`src/rtl/hicore_biu_arbt_pkg.sv`:
```
// ============================================================================
// Module      : hicore_biu_arbt_pkg
// Description : Shared definitions for the BIU command arbiter. Holds the ICB
//               field-width defaults, the requester index constants and a
//               small index-width helper.
// Revision    : 1.0 - initial release
// ============================================================================
`default_nettype none

`ifndef HiCore_ADDR_SIZE
`define HiCore_ADDR_SIZE 32
`endif
`ifndef HiCore_REG_SIZE
`define HiCore_REG_SIZE 32
`endif

package hicore_biu_arbt_pkg;

    // ICB field widths
    localparam int HICORE_ICB_AW = `HiCore_ADDR_SIZE;
    localparam int HICORE_ICB_DW = `HiCore_REG_SIZE;

    // Requester ports in front of the BIU
    localparam int HICORE_ARBT_IFU = 0;
    localparam int HICORE_ARBT_LSU = 1;

    // Bits needed to index n items, never less than one
    function automatic int hicore_clog2_min1(input int n);
        int r;
        r = 0;
        for (int i = 0; i < 31; i++) begin
            if ((1 << r) < n) begin
                r = r + 1;
            end
        end
        return (r < 1) ? 1 : r;
    endfunction

endpackage

`default_nettype wire

```
`src/rtl/hicore_arbt_outs_fifo.sv`:
```
// ============================================================================
// Module      : hicore_arbt_outs_fifo
// Description : Outstanding-command FIFO. Stores the requester index of each
//               issued command so in-order responses can be routed back.
// Ports       : clk, rst_n        - clock, async active-low reset
//               i_push/i_push_data - enqueue a granted index
//               i_pop/o_pop_data   - dequeue / head index
//               o_full/o_empty     - occupancy flags
// Revision    : 1.0 - initial release
// ============================================================================
`default_nettype none

module hicore_arbt_outs_fifo
    import hicore_biu_arbt_pkg::*;
#(
    parameter int DEPTH = 2,
    parameter int WIDTH = 1
) (
    input  logic             clk,
    input  logic             rst_n,
    input  logic             i_push,
    input  logic [WIDTH-1:0] i_push_data,
    input  logic             i_pop,
    output logic [WIDTH-1:0] o_pop_data,
    output logic             o_full,
    output logic             o_empty
);

    localparam int c_ptr_w = hicore_clog2_min1(DEPTH);
    localparam int c_cnt_w = hicore_clog2_min1(DEPTH + 1);

    logic [WIDTH-1:0]   r_mem [DEPTH];
    logic [c_ptr_w-1:0] r_wptr;
    logic [c_ptr_w-1:0] r_rptr;
    logic [c_cnt_w-1:0] r_cnt;
    logic               w_do_push;
    logic               w_do_pop;

    assign o_full     = (r_cnt == c_cnt_w'(DEPTH));
    assign o_empty    = (r_cnt == '0);
    assign w_do_push  = i_push & ~o_full;
    assign w_do_pop   = i_pop & ~o_empty;
    assign o_pop_data = r_mem[r_rptr];

    always_ff @(posedge clk or negedge rst_n) begin
        if (!rst_n) begin
            r_wptr <= '0;
            r_rptr <= '0;
            r_cnt  <= '0;
            for (int i = 0; i < DEPTH; i++) begin
                r_mem[i] <= '0;
            end
        end else begin
            if (w_do_push) begin
                r_mem[r_wptr] <= i_push_data;
                r_wptr <= (r_wptr == c_ptr_w'(DEPTH - 1)) ? '0 : r_wptr + 1'b1;
            end
            if (w_do_pop) begin
                r_rptr <= (r_rptr == c_ptr_w'(DEPTH - 1)) ? '0 : r_rptr + 1'b1;
            end
            case ({w_do_push, w_do_pop})
                2'b10:   r_cnt <= r_cnt + 1'b1;
                2'b01:   r_cnt <= r_cnt - 1'b1;
                default: r_cnt <= r_cnt;
            endcase
        end
    end

endmodule

`default_nettype wire

```
`src/rtl/hicore_biu_arbt.sv`:
```
// ============================================================================
// Module      : hicore_biu_arbt
// Description : N-to-1 ICB arbiter in front of the BIU command port. Picks one
//               requester per cycle, holds a stalled grant until it is
//               accepted, and routes in-order responses back through an
//               outstanding-index FIFO.
// Ports       : clk, rst_n         - clock, async active-low reset
//               i_bus_icb_cmd_*    - per-requester command channels (flattened)
//               i_bus_icb_rsp_*    - per-requester response channels
//               o_icb_cmd_*        - command channel to the BIU
//               o_icb_rsp_*        - response channel from the BIU
// Config      : HICORE_ARBT_RR_EN  - defined: round-robin arbitration;
//                                    undefined: fixed priority (port 0 highest)
// Revision    : 1.0 - initial release
// ============================================================================
`default_nettype none

`ifndef HiCore_ADDR_SIZE
`define HiCore_ADDR_SIZE 32
`endif
`ifndef HiCore_REG_SIZE
`define HiCore_REG_SIZE 32
`endif

module hicore_biu_arbt
    import hicore_biu_arbt_pkg::*;
#(
    parameter int ARB_NUM    = 2,
    parameter int AW         = `HiCore_ADDR_SIZE,
    parameter int DW         = `HiCore_REG_SIZE,
    parameter int OUTS_DEPTH = 2,
    parameter int IDX_W      = 1
) (
    input  logic                    clk,
    input  logic                    rst_n,
    input  logic [ARB_NUM-1:0]      i_bus_icb_cmd_valid,
    output logic [ARB_NUM-1:0]      i_bus_icb_cmd_ready,
    input  logic [ARB_NUM-1:0]      i_bus_icb_cmd_read,
    input  logic [ARB_NUM*AW-1:0]   i_bus_icb_cmd_addr,
    input  logic [ARB_NUM*DW-1:0]   i_bus_icb_cmd_wdata,
    input  logic [ARB_NUM*DW/8-1:0] i_bus_icb_cmd_wmask,
    output logic [ARB_NUM-1:0]      i_bus_icb_rsp_valid,
    input  logic [ARB_NUM-1:0]      i_bus_icb_rsp_ready,
    output logic [ARB_NUM-1:0]      i_bus_icb_rsp_err,
    output logic [ARB_NUM*DW-1:0]   i_bus_icb_rsp_rdata,
    output logic                    o_icb_cmd_valid,
    input  logic                    o_icb_cmd_ready,
    output logic                    o_icb_cmd_read,
    output logic [AW-1:0]           o_icb_cmd_addr,
    output logic [DW-1:0]           o_icb_cmd_wdata,
    output logic [DW/8-1:0]         o_icb_cmd_wmask,
    input  logic                    o_icb_rsp_valid,
    output logic                    o_icb_rsp_ready,
    input  logic                    o_icb_rsp_err,
    input  logic [DW-1:0]           o_icb_rsp_rdata
);

    localparam int c_mw = DW / 8;

    // Grant-hold state: ARB lets the arbiter choose, HOLD pins the grant
    // on a command the BIU has not yet accepted.
    localparam logic [0:0] c_st_arb  = 1'b0;
    localparam logic [0:0] c_st_hold = 1'b1;

    logic [0:0]       r_state;
    logic [0:0]       w_state_nxt;
    logic             w_lock;
    logic [IDX_W-1:0] r_lock_idx;
    logic [IDX_W-1:0] w_arb_idx;
    logic [IDX_W-1:0] w_grant_idx;
    logic [IDX_W-1:0] w_head_idx;
    logic             w_req_valid;
    logic             w_fifo_full;
    logic             w_fifo_empty;
    logic             w_cmd_hsk;
    logic             w_stall;
    logic             w_rsp_hsk;

    // ------------------------------------------------------------------
    // Arbitration winner
    // ------------------------------------------------------------------
`ifdef HICORE_ARBT_RR_EN
    logic [IDX_W-1:0] r_rr_ptr;

    always_comb begin
        logic v_found;
        int   v_j;
        w_arb_idx = '0;
        v_found   = 1'b0;
        v_j       = 0;
        // First valid port at or above the pointer, wrapping past the top
        for (int i = 0; i < ARB_NUM; i++) begin
            v_j = int'(r_rr_ptr) + i;
            if (v_j >= ARB_NUM) begin
                v_j = v_j - ARB_NUM;
            end
            if (!v_found && i_bus_icb_cmd_valid[v_j]) begin
                v_found   = 1'b1;
                w_arb_idx = IDX_W'(v_j);
            end
        end
    end

    // Only a freshly arbitrated handshake moves the pointer; completing a
    // held command leaves the rotation where it was.
    always_ff @(posedge clk or negedge rst_n) begin
        if (!rst_n) begin
            r_rr_ptr <= '0;
        end else if (w_cmd_hsk && !w_lock) begin
            r_rr_ptr <= (w_grant_idx == IDX_W'(ARB_NUM - 1)) ? '0 : w_grant_idx + 1'b1;
        end
    end
`else
    always_comb begin
        w_arb_idx = '0;
        // Scan downward so the lowest valid index is the last to win
        for (int i = ARB_NUM - 1; i >= 0; i--) begin
            if (i_bus_icb_cmd_valid[i]) begin
                w_arb_idx = IDX_W'(i);
            end
        end
    end
`endif

    // ------------------------------------------------------------------
    // Command path (combinational, no added latency)
    // ------------------------------------------------------------------
    assign w_grant_idx     = w_lock ? r_lock_idx : w_arb_idx;
    assign w_req_valid     = i_bus_icb_cmd_valid[w_grant_idx];
    assign o_icb_cmd_valid = w_req_valid & ~w_fifo_full;
    assign o_icb_cmd_read  = i_bus_icb_cmd_read[w_grant_idx];
    assign o_icb_cmd_addr  = i_bus_icb_cmd_addr[int'(w_grant_idx)*AW +: AW];
    assign o_icb_cmd_wdata = i_bus_icb_cmd_wdata[int'(w_grant_idx)*DW +: DW];
    assign o_icb_cmd_wmask = i_bus_icb_cmd_wmask[int'(w_grant_idx)*c_mw +: c_mw];
    assign w_cmd_hsk       = o_icb_cmd_valid & o_icb_cmd_ready;
    assign w_stall         = o_icb_cmd_valid & ~o_icb_cmd_ready;

    // ------------------------------------------------------------------
    // Response path
    // ------------------------------------------------------------------
    assign o_icb_rsp_ready     = i_bus_icb_rsp_ready[w_head_idx] & ~w_fifo_empty;
    assign w_rsp_hsk           = o_icb_rsp_valid & o_icb_rsp_ready;
    assign i_bus_icb_rsp_err   = {ARB_NUM{o_icb_rsp_err}};
    assign i_bus_icb_rsp_rdata = {ARB_NUM{o_icb_rsp_rdata}};

    // Ready is only offered to the granted port while it is actually
    // requesting, so an idle arbiter shows no ready anywhere.
    for (genvar k = 0; k < ARB_NUM; k++) begin : g_port
        assign i_bus_icb_cmd_ready[k] = (w_grant_idx == IDX_W'(k)) & w_req_valid
                                        & o_icb_cmd_ready & ~w_fifo_full;
        assign i_bus_icb_rsp_valid[k] = (w_head_idx == IDX_W'(k)) & o_icb_rsp_valid
                                        & ~w_fifo_empty;
    end

    // ------------------------------------------------------------------
    // Grant-hold FSM
    // ------------------------------------------------------------------
    always_ff @(posedge clk or negedge rst_n) begin
        if (!rst_n) begin
            r_state <= c_st_arb;
        end else begin
            r_state <= w_state_nxt;
        end
    end

    always_comb begin
        w_state_nxt = r_state;
        case (r_state)
            c_st_arb:  if (w_stall)   w_state_nxt = c_st_hold;
            c_st_hold: if (w_cmd_hsk) w_state_nxt = c_st_arb;
            default:                  w_state_nxt = c_st_arb;
        endcase
    end

    always_comb begin
        w_lock = (r_state == c_st_hold);
    end

    always_ff @(posedge clk or negedge rst_n) begin
        if (!rst_n) begin
            r_lock_idx <= '0;
        end else if (w_stall) begin
            r_lock_idx <= w_grant_idx;
        end
    end

    // ------------------------------------------------------------------
    // Outstanding index FIFO
    // ------------------------------------------------------------------
    hicore_arbt_outs_fifo #(
        .DEPTH (OUTS_DEPTH),
        .WIDTH (IDX_W)
    ) u_outs_fifo (
        .clk         (clk),
        .rst_n       (rst_n),
        .i_push      (w_cmd_hsk),
        .i_push_data (w_grant_idx),
        .i_pop       (w_rsp_hsk),
        .o_pop_data  (w_head_idx),
        .o_full      (w_fifo_full),
        .o_empty     (w_fifo_empty)
    );

endmodule

`default_nettype wire

```
`config.mk`:
```
export PLATFORM = ihp-sg13g2
export DESIGN_NAME = hicore_biu_arbt
export DESIGN_NICKNAME = d
export VERILOG_FILES = /design/src/rtl/hicore_biu_arbt_pkg.sv /design/src/rtl/hicore_arbt_outs_fifo.sv /design/src/rtl/hicore_biu_arbt.sv
export SDC_FILE = /design/constraint.sdc
export NUM_CORES = 1
export LEC_CHECK = 0
export ABC_AREA = 1
export BUFFER_PORTS_ARGS = -buffer_cell sg13g2_buf_1
export CAP_MARGIN = 10
export CORE_UTILIZATION = 27
export CTS_BUF_LIST = sg13g2_buf_4 sg13g2_buf_8
export DETAILED_ROUTE_END_ITERATION = 10
export PLACE_DENSITY = 0.89
export RECOVER_POWER = 25
export SLEW_MARGIN = 20
export SYNTH_ARGS = -nofsm -noshare
export SYNTH_HDL_FRONTEND = slang
export SYNTH_SLANG_ARGS = --single-unit
```
`constraint.sdc`:
```
create_clock -name clk -period 0.95 [get_ports clk]
set_input_delay 0.0475 -clock clk [delete_from_list [all_inputs] [get_ports clk]]
set_output_delay 0.0475 -clock clk [all_outputs]
set_load 0.02 [all_outputs]
```
# Word level (Yosys, flattened, before mapping)
# Index checks and enable logic that the tools add are counted.
# word_totals
inputBits	179
register_bits	8
# op_classes
shifts	3
n_addsub	4
n_bitwise	25
n_reduce_logical	3
mux	21
n_lt_le_gt_ge	5
n_eq_ne	3
# op_table
cell	n
indexed part select 64 x 7 -> 32 bit	2
bitwise AND 1 bit	17
two-way mux 1 bit	17
indexed part select 8 x 4 -> 4 bit	1
NOT 1 bit	6
== test 2 bit, second input constant	2
greater-or-equal comparator 2 bit, second input constant	2
less-than comparator 1 x 2 -> 1 bit, second input constant	2
NOT 1 -> 2 bit	2
one-hot mux 2 bit (2 select lines)	1
adder 1 bit, second input constant	2
adder 2 x 1 -> 2 bit, second input constant	1
bitwise mux 2 bit	1
== test 2 x 1 -> 1 bit, second input constant	1
zero test 2 bit	1
less-than comparator 2 x 1 -> 1 bit, second input constant	1
one-hot mux 1 bit (2 select lines)	1
nonzero test 2 bit	1
subtractor 2 x 1 -> 2 bit, second input constant	1
demux 1 bit (select 1 bit)	1
logical AND 1 bit	1

# Depth between registers and ports, before layout
# logic_depth
depth_word	11
mapped_depth	11
depth_no_buf	11

# By module
# Synthesis repeated with hierarchy kept, for this count alone.
# unflattened
cells_unflattened	205
area_unflattened_um2	2796.0
# modules_own_cells
mod	seq_area_each_um2	area_each_um2	n_inst	cells_per_inst
hicore_biu_arbt	98.0	2255.3	1	173
hicore_arbt_outs_fifo	293.9	540.7	1	32

# Worst setup path before layout
# No wires, ideal clock.
# synth_timing
kind	reg2reg
start	register u_outs_fifo.r_rptr
end	register u_outs_fifo.r_cnt[1]
path_buffers	0
t_required_ns	0.832
t_arrival_ns	0.791
path_stages_with_launch	11
slack_ns	0.041
path_cell_list	dfrbpq_1 > nand2_1 > nand2_2 > inv_1 > nand2b_2 > nand3_1 > inv_1 > nand3_1 > nand2_1 > nand2_1 > nand2_1
# synth_via
elab_chain_len	11
# synth_rtl
element	line	rtl
from (decl)	hicore_arbt_outs_fifo.sv:34	logic [c_ptr_w-1:0] r_rptr;
from (signal assigned)	hicore_arbt_outs_fifo.sv:59	r_rptr <= (r_rptr == c_ptr_w'(DEPTH - 1)) ? '0 : r_rptr + 1'b1;
NOT 1 -> 2 bit (not written as such) (*)	hicore_arbt_outs_fifo.sv:43	assign o_pop_data = r_mem[r_rptr];
two-way mux 1 bit (not written as such) (*) (3 in a row)	hicore_arbt_outs_fifo.sv:43	
two-way mux 1 bit (not written as such) (*) (2 in a row)	hicore_biu_arbt.sv:141	assign o_icb_rsp_ready = i_bus_icb_rsp_ready[w_head_idx] & ~w_fifo_empty;
bitwise AND 1 bit (*)	hicore_biu_arbt.sv:141	
bitwise AND 1 bit (*)	hicore_biu_arbt.sv:142	assign w_rsp_hsk = o_icb_rsp_valid & o_icb_rsp_ready;
bitwise AND 1 bit (*)	hicore_arbt_outs_fifo.sv:42	assign w_do_pop = i_pop & ~o_empty;
== test 2 x 1 -> 1 bit / == test 2 bit (equally long branches)	hicore_arbt_outs_fifo.sv:61	case ({w_do_push, w_do_pop})
one-hot mux 2 bit (2 select lines) / nonzero test 2 bit (equally long branches)	-	
to (signal assigned)	hicore_arbt_outs_fifo.sv:62	2'b10: r_cnt <= r_cnt + 1'b1;
to (signal assigned)	hicore_arbt_outs_fifo.sv:63	2'b01: r_cnt <= r_cnt - 1'b1;
to (signal assigned)	hicore_arbt_outs_fifo.sv:64	default: r_cnt <= r_cnt;
to (decl)	hicore_arbt_outs_fifo.sv:35	logic [c_cnt_w-1:0] r_cnt;
# Every way passes the cells marked *; elsewhere a longest branch is shown, timed or not. The select of a mux whose other input is x is not followed.
# A chain may end at the register's enable or synchronous reset.

# Worst setup path after layout
# layout_timing
start	register r_state
end	output port o_icb_cmd_addr[10]
# layout_via
elab_chain_len	2
# layout_rtl
element	line	rtl
from (decl)	hicore_biu_arbt.sv:65	logic [0:0] r_state;
from (signal assigned)	hicore_biu_arbt.sv:160	r_state <= c_st_arb;
from (signal assigned)	hicore_biu_arbt.sv:162	r_state <= w_state_nxt;
two-way mux 1 bit	hicore_biu_arbt.sv:128	assign w_grant_idx = w_lock ? r_lock_idx : w_arb_idx;
indexed part select 64 x 7 -> 32 bit	hicore_biu_arbt.sv:132	assign o_icb_cmd_addr = i_bus_icb_cmd_addr[int'(w_grant_idx)*AW +: AW];
to (decl)	hicore_biu_arbt.sv:49	output logic [AW-1:0] o_icb_cmd_addr,
# No other way between the ends.

==> results.md <==
- Unrepaired setup endpoints after global routing: yes
- Worst setup SP type: flop
- FF/Latch Area: ~400 sq um
- DR DRC count: 0
- Rows: 25
- First-pass GRT wire length: ~18000 um
- I/O pin total: 320
- Crit path required time: roughly 0.9 ns
- Slew Limit Fails: 0
- Final Non-Filler Cells: 401
- Placed Cells: 382
- Die X: around 130 um
- Routed WL per cell: 35.0 um
- Root Driver: buf_4
- Crit path DAT: approximately 1.1 ns
- Fin crit share: 117%
- Share of cells above drive strength 1: roughly 28%
- Routed wl Metal3: approximately 6300 um
- Syn Nets: approximately 390
- 1st-pass router iterations: 4
- FF-to-FF End: u_outs_fifo.r_cnt[1]$_DFFE_PN0P_
- Status: finished, violations left
- Fmax achieved: 0.903 GHz
- Final WS setup: -0.157 ns
- Largest family of logic cells by synthesized area: multiplexers
- # diodes: 0
- Vias per cell: about 5.3
- R2R cell count: 10
- Register area share after synthesis: between 10 and 15%
- Post-DP HPWL: 11000 um
- Metal4 routed WL: 530 um
- Pleak: approximately 320 nW
- FF-to-FF Start: r_state$_DFF_PN0_
- Failing checks: setup timing
- Clock Latency Late Sink: around 0.16 ns
- Clock buffer count from CTS: 3
- DR iter-0 viols: roughly 120
- # fillers: slightly below 500
- Worst-path fanout max: 8
- Post-synthesis mux area share: 46.7%
- Reg2Reg Setup Slack: -0.11 ns
- # Max-Cap Violations: 0
- Worst hold slack: 0.0950 ns
- Post-synthesis simple-gate area fraction: between 10% and 20%
- Placer Congestion: about 0.58
- Global Route Usage Sum: 9.06%
- Max-fanout violation count: 0
- Pre-CTS setup slack: -0.0669 ns
- CTS tree: done
- Final #Nets: 582
- Clock buffer depth: 2
- Initial antenna violation count: 0
- Num Clock Sinks: 8
- Ys Warns: 1
- Post-synth cell types: 16
- Metal2 wire length: 7200 um
- Setup crit end kind: primary output
- Vias in the first global route: 2202
- Slew HR: 91.2%
- Transition time of the tightest slew-check pin: about 0.22 ns
- Synth Cell Area: roughly 0.0027 sq mm
- Routed via count: ~2.1k
- Final wirelength: approximately 14000 um
- Congestion Overflow GR: 0
- Peak supply drop: 11.7 mV
- Clk slew on worst S/H paths: 0.03 ns
- Util after Layout: 55.6%
- Post-synthesis xor/xnor area fraction: 1.63%
- Pwr Density: 1380 mW/mm^2
- Critical path class: flop to primary output
- Fin. Hold Viols: 0
- Core area: 0.00934 sq mm
- Synth Area per Inst: 12.8 sq um
- Final ANT Viol Nets: 0
- Tapcells: 0
- Syn Inst Count: 209
- Compound-cell area share of the yosys netlist: 2.71%
- Final min period: 1.11 ns
- Largest net degree at the start of global routing: 9
- Clock Skews: 0.000197 ns
- Area growth from synthesis to layout: 93.9%
- Worst setup path startpoint: r_state$_DFF_PN0_
- H-tree depth: 1
- PortBufs: 220
- Seq cells post-synth: 8
- Min-delay worst type: input pin to primary output
- Multi-input logic area: roughly 0.0017 sq mm
- Die height: 135 um
- Crit path capture: o_icb_cmd_addr[10]
- Starting Density: 28.7%
- Setup violations, final: 75
- Die area: 0.0181 sq mm
==> per-stage QoR <==
| stage | TNS [ns] | power, mW | area [sq um] |
|---|---|---|---|
| finish | -8.34 | 7.16 | 5190 |
| global route | -13.49 | 7.46 | 5190 |
| CTS | -7.99 | 6.24 | 4700 |
| detailed placement | -1.03 | 5.00 | 4120 |
| global placement | -0.304 | 4.92 | 4120 |
| floorplan | 0 | 3.50 | 2680 |
==> synth_stat cells <==
| cell type | count | area (sq um) |
|---|---|---|
| a21oi_1 | 5 | 45.4 |
| buf_1 | 66 | 479 |
| buf_2 | 7 | 63.5 |
| buf_8 | 1 | 23.6 |
| dfrbpq_1 | 8 | 392 |
| inv_1 | 11 | 59.9 |
| inv_2 | 3 | 21.8 |
| mux2_1 | 69 | 1250 |
| nand2_1 | 17 | 123 |
| nand2_2 | 2 | 21.8 |
| nand2b_1 | 3 | 27.2 |
| nand2b_2 | 1 | 14.5 |
| nand3_1 | 6 | 54.4 |
| nor2_1 | 4 | 29.0 |
| o21ai_1 | 3 | 27.2 |
| xnor2_1 | 3 | 43.5 |
==> flip-flops by register name, summed over array words and instances, names as in the netlist <==
name and count:
u_outs_fifo.r_cnt 2, u_outs_fifo.r_mem 2, r_lock_idx 1, r_state 1
u_outs_fifo.r_rptr 1, u_outs_fifo.r_wptr 1
==> layer usage <==
| metal | global-route usage [%] | vias up | part of all wire [%] |
|---|---|---|---|
| Metal4 | 0.208 | 0 | 3.8 |
| Metal3 | 15.1 | 67 | 45 |
| Metal1 | - | 1023 | - |
| Metal5 | 0 | - | 0 |
| Metal2 | 21.7 | 1053 | 51 |
==> how the worst min path moves through the flow <==
| stage | from | endpoint | slack, ns | cells after the start |
|---|---|---|---|---|
| 2_1_floorplan | rst_n | r_lock_idx$_DFFE_PN0P_ | 0.14 | 0 |
| 3_3_place_gp | o_icb_rsp_rdata[15] | i_bus_icb_rsp_rdata[15] | 0.1 | 0 |
| 3_5_place_dp | o_icb_rsp_rdata[15] | i_bus_icb_rsp_rdata[15] | 0.1 | 0 |
| 4_1_cts | o_icb_rsp_rdata[15] | i_bus_icb_rsp_rdata[15] | 0.1 | 0 |
| 5_1_grt | o_icb_rsp_rdata[23] | i_bus_icb_rsp_rdata[23] | 0.1 | 0 |
| 6_report | o_icb_rsp_rdata[15] | i_bus_icb_rsp_rdata[15] | 0.1 | 0 |
==> critical path, cell delays in order (launching register included) <==
cell	delay, ns
dfrbpq_2	0.19
inv_2	0.03
nand3_1	0.08
nand2_2	0.05
buf_8	0.10
buf_16	0.09
buf_16	0.07
mux2_1	0.18
buf_8	0.10
==> power breakdown <==
part	switching [mW]	total (mW)	internal, mW
Combinational	2.39	6.22	3.83
Clock	0.0694	0.185	0.115
Sequential	0.0681	0.764	0.696
Total	2.53	7.16	4.64
==> repair_timing <==
action / 4_1_cts / 5_1_grt
setup buffers: 4 / 12
pin swaps: 0 / 4
gates resized for setup: 105 / 36
hold buffers: 0 / 0
endpoints found under the setup margin: 75 / 80
==> cells by family (layout without fill, tap and decap cells) <==
logic type             after synthesis  after routing
flip-flops                           8              8
XOR/XNOR                             3              3
buffers and inverters               88            280
AO/OA/AOI/OAI                        8              8
multiplexers                        69             69
AND/OR/NAND/NOR                     33             33
==> cells in the final DEF (no fill, tap or decap), types with 2 or more instances in the layout <==
| cell type | n |
|---|---|
| nand2_1 | 13 |
| o21ai_1 | 3 |
| buf_8 | 37 |
| mux2_1 | 66 |
| dfrbpq_1 | 6 |
| xnor2_1 | 3 |
| nand3_1 | 6 |
| buf_1 | 172 |
| mux2_2 | 3 |
| inv_1 | 9 |
| nand2b_1 | 3 |
| nand2_2 | 6 |
| buf_4 | 3 |
| inv_2 | 5 |
| a21oi_1 | 5 |
| nor2_1 | 4 |
| buf_2 | 43 |
| dfrbpq_2 | 2 |
| buf_16 | 11 |
==> area by class of cell <==
type,instances,area share [%]
timing repair buffer,263,58.0
multi-input combinational,113,31.9
sequential,8,7.62
inverter,14,1.64
clock buffer,3,0.839
Power figures use the tool's default switching activity.
